`config.mk`:
```
export PLATFORM = asap7
export DESIGN_NAME = dfh_list_walker
export DESIGN_NICKNAME = d
export VERILOG_FILES = /design/src/rtl/dfh_list_walker.sv
export SDC_FILE = /design/constraint.sdc
export NUM_CORES = 1
export LEC_CHECK = 0
export BUFFER_PORTS_ARGS = -buffer_cell BUFx4_ASAP7_75t_R
export CORE_MARGIN = 1.2
export CORE_UTILIZATION = 45
export CORNER = BC
export CTS_BUF_LIST = BUFx16f_ASAP7_75t_R
export DETAILED_ROUTE_END_ITERATION = 12
export HOLD_SLACK_MARGIN = 6.0
export PLACE_DENSITY = 0.76
export REMOVE_ABC_BUFFERS = 1
export SYNTH_ARGS = -nofsm -noshare
export SYNTH_HDL_FRONTEND = slang
export SYNTH_SLANG_ARGS = --single-unit
```
`constraint.sdc`:
```
# times in ps, capacitances in fF
create_clock -name clk -period 295 [get_ports clk]
set_input_delay 88.5 -clock clk [delete_from_list [all_inputs] [get_ports clk]]
set_output_delay 88.5 -clock clk [all_outputs]
set_load 0.5 [all_outputs]
```
`src/rtl/dfh_list_walker.sv`:
```
// dfh_list_walker: walks the DFH linked list behind one BAR, issuing CSR reads
// per node and emitting one feature record (address, type, id, GUID) per node.
`timescale 1ns/1ps
`default_nettype none

module dfh_list_walker #(
  parameter int                ADDR_W       = 20,
  parameter logic [ADDR_W-1:0] BASE_ADDR    = '0,
  parameter int                MAX_FEATURES = 32,
  parameter int                TIMEOUT_CYC  = 1024
) (
  input  logic              clk,
  input  logic              rst,
  input  logic              start,
  output logic              rd_req,
  output logic [ADDR_W-1:0] rd_addr,
  input  logic              rd_rsp_valid,
  input  logic [63:0]       rd_rsp_data,
  output logic              feat_valid,
  input  logic              feat_ready,
  output logic [ADDR_W-1:0] feat_addr,
  output logic [3:0]        feat_type,
  output logic [11:0]       feat_id,
  output logic [127:0]      feat_guid,
  output logic              busy,
  output logic              done,
  output logic              err,
  output logic [1:0]        err_code,
  output logic [5:0]        feat_count
);

  localparam int TW = $clog2(TIMEOUT_CYC + 1);
  localparam int SW = (ADDR_W > 24) ? ADDR_W + 1 : 25;

  typedef enum logic [3:0] {
    S_IDLE, S_RD_DFH, S_WT_DFH, S_RD_GL, S_WT_GL, S_RD_GH, S_WT_GH, S_EMIT, S_FIN
  } state_t;

  state_t            r_state;
  logic [ADDR_W-1:0] r_cur;
  logic [63:0]       r_dfh;
  logic [63:0]       r_gl;
  logic [63:0]       r_gh;
  logic [TW-1:0]     r_tmo;
  logic              r_rd_req;
  logic [ADDR_W-1:0] r_rd_addr;
  logic              r_feat_valid;
  logic [ADDR_W-1:0] r_feat_addr;
  logic              r_busy;
  logic              r_done;
  logic              r_err;
  logic [1:0]        r_err_code;
  logic [5:0]        r_feat_count;

  logic [23:0]       w_nxt;
  logic [SW-1:0]     w_sum;
  logic              w_bad_link;
  logic              w_is_guid;
  logic              w_tmo_hit;
  logic [5:0]        w_cnt_inc;
  logic [22:0]       w_unused_dfh;

  // Next address is formed wide enough that any carry out of ADDR_W is visible.
  assign w_nxt        = r_dfh[39:16];
  assign w_sum        = SW'(r_cur) + SW'(w_nxt);
  assign w_bad_link   = (w_nxt == 24'd0) || (w_nxt[2:0] != 3'd0) || (|w_sum[SW-1:ADDR_W]);
  assign w_is_guid    = (rd_rsp_data[63:60] == 4'd1) || (rd_rsp_data[63:60] == 4'd4);
  assign w_tmo_hit    = (r_tmo == TW'(TIMEOUT_CYC - 1));
  assign w_cnt_inc    = r_feat_count + 6'd1;
  assign w_unused_dfh = {r_dfh[59:41], r_dfh[15:12]};

  always_ff @(posedge clk) begin
    if (rst) begin
      r_state      <= S_IDLE;
      r_cur        <= BASE_ADDR;
      r_dfh        <= '0;
      r_gl         <= '0;
      r_gh         <= '0;
      r_tmo        <= '0;
      r_rd_req     <= 1'b0;
      r_rd_addr    <= '0;
      r_feat_valid <= 1'b0;
      r_feat_addr  <= '0;
      r_busy       <= 1'b0;
      r_done       <= 1'b0;
      r_err        <= 1'b0;
      r_err_code   <= 2'd0;
      r_feat_count <= 6'd0;
    end else begin
      r_rd_req <= 1'b0;
      r_done   <= 1'b0;
      case (r_state)
        S_IDLE: begin
          if (start) begin
            r_err        <= 1'b0;
            r_err_code   <= 2'd0;
            r_feat_count <= 6'd0;
            r_cur        <= BASE_ADDR;
            r_busy       <= 1'b1;
            r_rd_req     <= 1'b1;
            r_rd_addr    <= BASE_ADDR;
            r_state      <= S_RD_DFH;
          end
        end
        S_RD_DFH: begin
          r_tmo   <= '0;
          r_gl    <= '0;
          r_gh    <= '0;
          r_state <= S_WT_DFH;
        end
        S_WT_DFH: begin
          if (rd_rsp_valid) begin
            r_dfh <= rd_rsp_data;
            if (w_is_guid) begin
              r_rd_req  <= 1'b1;
              r_rd_addr <= r_cur + ADDR_W'(8);
              r_state   <= S_RD_GL;
            end else begin
              r_feat_valid <= 1'b1;
              r_feat_addr  <= r_cur;
              r_state      <= S_EMIT;
            end
          end else if (w_tmo_hit) begin
            r_err      <= 1'b1;
            r_err_code <= 2'd1;
            r_done     <= 1'b1;
            r_state    <= S_FIN;
          end else begin
            r_tmo <= r_tmo + TW'(1);
          end
        end
        S_RD_GL: begin
          r_tmo   <= '0;
          r_state <= S_WT_GL;
        end
        S_WT_GL: begin
          if (rd_rsp_valid) begin
            r_gl      <= rd_rsp_data;
            r_rd_req  <= 1'b1;
            r_rd_addr <= r_cur + ADDR_W'(16);
            r_state   <= S_RD_GH;
          end else if (w_tmo_hit) begin
            r_err      <= 1'b1;
            r_err_code <= 2'd1;
            r_done     <= 1'b1;
            r_state    <= S_FIN;
          end else begin
            r_tmo <= r_tmo + TW'(1);
          end
        end
        S_RD_GH: begin
          r_tmo   <= '0;
          r_state <= S_WT_GH;
        end
        S_WT_GH: begin
          if (rd_rsp_valid) begin
            r_gh         <= rd_rsp_data;
            r_feat_valid <= 1'b1;
            r_feat_addr  <= r_cur;
            r_state      <= S_EMIT;
          end else if (w_tmo_hit) begin
            r_err      <= 1'b1;
            r_err_code <= 2'd1;
            r_done     <= 1'b1;
            r_state    <= S_FIN;
          end else begin
            r_tmo <= r_tmo + TW'(1);
          end
        end
        S_EMIT: begin
          if (feat_ready) begin
            r_feat_valid <= 1'b0;
            r_feat_count <= w_cnt_inc;
            if (r_dfh[40]) begin
              r_done  <= 1'b1;
              r_state <= S_FIN;
            end else if (w_bad_link) begin
              r_err      <= 1'b1;
              r_err_code <= 2'd2;
              r_done     <= 1'b1;
              r_state    <= S_FIN;
            end else if (int'(w_cnt_inc) == MAX_FEATURES) begin
              r_err      <= 1'b1;
              r_err_code <= 2'd3;
              r_done     <= 1'b1;
              r_state    <= S_FIN;
            end else begin
              r_cur     <= w_sum[ADDR_W-1:0];
              r_rd_req  <= 1'b1;
              r_rd_addr <= w_sum[ADDR_W-1:0];
              r_state   <= S_RD_DFH;
            end
          end
        end
        S_FIN: begin
          r_busy  <= 1'b0;
          r_state <= S_IDLE;
        end
        default: r_state <= S_IDLE;
      endcase
    end
  end

  assign rd_req     = r_rd_req;
  assign rd_addr    = r_rd_addr;
  assign feat_valid = r_feat_valid;
  assign feat_addr  = r_feat_addr;
  assign feat_type  = r_dfh[63:60];
  assign feat_id    = r_dfh[11:0];
  assign feat_guid  = {r_gh, r_gl};
  assign busy       = r_busy;
  assign done       = r_done;
  assign err        = r_err;
  assign err_code   = r_err_code;
  assign feat_count = r_feat_count;

endmodule

`default_nettype wire

```
==> flow_summary.json <==
{
  "max_freq_mhz": 3144,
  "grt_pass1_wl_mm": 7.979,
  "via_count": 16455,
  "nNetsFinal": 2091,
  "crit_path_start_kind": "register",
  "p_seq_share_pct": 32.2,
  "synth_area_um2": 209.0,
  "route.detailed.drc": 0,
  "synth_flop_cell": "DFFHQNx1",
  "track_usage_pct": 10.39,
  "rsz0062_at_grt": "true",
  "die_w_um": 23.95,
  "initial_core_util_pct": 45.59,
  "die_h_um": 23.95,
  "fin_util_pct": 55.18,
  "synth_compound_area_share_pct": 23.61,
  "status": "complete, but fails checks",
  "synth_fa_ha_area_share_pct": 0.5999,
  "drv_slew": 0,
  "cts_inserted_buffers": 16,
  "synth-simple-area-share_pct": 25.25,
  "cts_tree": "done",
  "fin_area_um2": 253.0,
  "failed_checks": "negative setup slack",
  "synthCells": 1719,
  "first_global_vias": 15060,
  "slew_headroom_pct": 65.50,
  "final-setup-viol-count": 46,
  "hold_viol": 0,
  "arrival_ps": 358,
  "ys_seq_area_share_pct": 35.86,
  "ir_worst_vdd_mv": 10.35,
  "area_delta_synth_final_pct": 21.03,
  "totalWireLength_mm": 5.171,
  "avgRoutedWirePerCell_um": 2.362,
  "htreeDepth": 1,
  "post-place-ws_ps": -24.65,
  "setup_ws_ps": -23.06,
  "whs_ps": 36.63,
  "num-fill-cells": 2313,
  "clk_pin_slew_ps": 14,
  "drive_gt1_share_pct": 42.49,
  "tightest_slew_ps": 110.4,
  "synth_area_leaders": "DFFHQNx1 36%, OA21x2 7.4%, AND3x1 7.2%, NOR2x1 6.7%, OA211x2 5.8%",
  "ys_ff_latch": 257,
  "via_per_inst": 7.517,
  "worstSkewPairLatency_ps": 58,
  "wl_m4_um": 672,
  "wl_m2_mm": 1.950,
  "setup_tns_ps": -744.5,
  "fin_crit_sh_pct": 107.8,
  "die_area_um2": 573.7,
  "power.total_mw": 5.210,
  "overflow": 0,
  "ys_types": 42,
  "std_cell_rows": 79,
  "wl_m3_mm": 2.373,
  "power.density_mw_per_mm2": 20600,
  "synth_top_area_share_pct": 35.86,
  "leakage_nw": 182.6,
  "power.switching_mw": 1.931,
  "drt_first_pass_iters": 4,
  "placed_cells": 2143,
  "portBuffers": 265,
  "synthArstFlopShare_pct": 0,
  "crit_required_ps": 335,
  "antenna_cells": 0,
  "postCtsHoldBufs": 0,
  "ant_nets": 0,
  "yosys.area.top_type": "DFFHQNx1",
  "sw_frac_of_total_pct": 37.05,
  "drtIter0Drc": 557,
  "crit_type": "register to register",
  "synth_comb_area_leader": "simple AND/OR/NAND/NOR gates",
  "place_congestion": 0.6158,
  "io_pins": 266,
  "place_hpwl_mm": 3.890,
  "skew_ps": 7.268,
  "min_path_type": "register to register",
  "p_int_mw": 3.279,
  "fin_cells": 2189,
  "cp-end-kind": "register",
  "yosysWarningCount": 1,
  "clockRootBuffer": "BUFx16f",
  "syn-mean-instance-area_um2": 0.1216,
  "grt_max_degree": 62,
  "critPathMaxFanout": 7,
  "p_clk_share_pct": 20.2,
  "layout_min_cycle_time_ps": 318.1,
  "comb_power_share_pct": 47.6,
  "synth_xor_area_share_pct": 3.955,
  "cts.path.max_buffers": 3,
  "clkSinkCount": 257,
  "coreArea_um2": 458.4,
  "dpl_cell_area_um2": 244.5,
  "maxCapViolCount": 0
}
path summary, 6_finish.rpt:
check           start           to  slack (ps)  depth (start not counted)
max reg2reg  r_cur[7]  rd_addr[19]         -23                         11
max          r_cur[7]  rd_addr[19]         -23                         11
min          r_tmo[9]     r_tmo[9]          37                          1
min reg2reg  r_tmo[9]     r_tmo[9]          37                          1
worst max-delay path, cell delays in order, from the launching register on:
cell and delay, ps:
DFFHQNx2 53, BUFx6f 19, OAI22x1 10, AND4x1 28
AO211x2 24, AO211x2 22, AOI221x1 13, OR5x1 32
OR3x2 37, BUFx2 25, OA211x2 24, AOI211x1 11
cell usage after synthesis, types with 24 or more instances:
cell type  count
DFFHQNx1     257
INVx1        227
AND3x1       173
NOR2x1       160
BUFx2        151
OA21x2       151
OA211x2      104
NAND2x1       90
AO21x1        46
OR3x1         38
AND2x2        36
XNOR2x2       25
OR2x2         24
layer usage:
layer  vias to the layer above  track usage [%]  part of all wire [%]
M7                           -                0                     0
M6                           0                0                     0
M5                           4            2.389                   3.4
M4                         197            4.031                    13
M3                        1216            19.93                    46
M2                        8660            24.48                    38
M1                        6378                -                     -
power groups by stage:
stage	Clock [mW]	Combinational (mW)	Sequential (mW)
final	1.05	2.48	1.68
after global placement	0	2.31	1.72
after detailed placement	0	2.34	1.72
after global routing	1.10	2.58	1.68
after floorplan	0	1.39	1.73
after CTS	1.06	2.43	1.68
kinds of logic (layout without fill, tap and decap cells):
logic type               after synthesis  in the layout
adder cells (fa/ha/maj)                9              9
buffers and inverters                393            705
AO/OA/AOI/OAI                        424            424
XOR/XNOR                              51             51
flip-flops                           257            257
AND/OR/NAND/NOR                      585            585
placed cells by master, fill, tap and decap left out, types with 5 or more instances in the layout:
master,Yosys,layout
AND2x2,36,36
AND3x1,173,172
AND4x1,19,19
AO21x1,46,45
AO221x1,22,22
AO32x1,10,10
AOI211x1,23,23
AOI21x1,18,18
AOI22x1,6,6
BUFx16f,0,17
BUFx3,10,151
BUFx4,0,265
BUFx6f,1,32
DFFHQNx1,257,256
INVx1,227,228
MAJx2,8,8
NAND2x1,90,89
NAND3x1,5,5
NOR2x1,160,160
OA211x2,104,104
OA21x2,151,151
OA22x2,6,6
OAI21x1,16,16
OAI22x1,8,8
OR2x2,24,24
OR3x1,38,38
OR4x1,22,22
OR5x1,10,10
XNOR2x2,25,25
XOR2x1,6,6
XOR2x2,20,20
state kept, by name, summed over array words and instances, names as in the netlist:
signal	count
err	1
r_tmo	11
busy	1
r_state	4
rd_addr	20
feat_valid	1
feat_count	6
done	1
r_gh	64
feat_addr	20
r_gl	64
r_cur	20
r_dfh	41
rd_req	1
err_code	2
area by class of cell:
type	instances	area [um2]	share of cell area [%]
Timing Repair Buffer	450	45.11	17.83
Tap cell	158	4.607	1.821
Clock buffer	17	5.453	2.156
Clock inverter	11	1.035	0.4092
Inverter	227	9.958	3.937
Multi-Input combinational cell	1069	111.8	44.21
Sequential cell	257	74.96	29.63
timing repair:
item	CTS	global route
setup endpoints to repair	46	46
resized for setup	10	6
cloned	2	1
setup buffers	13	3
pin swaps	12	6
No activity file was read; power rests on OpenSTA's default activity.
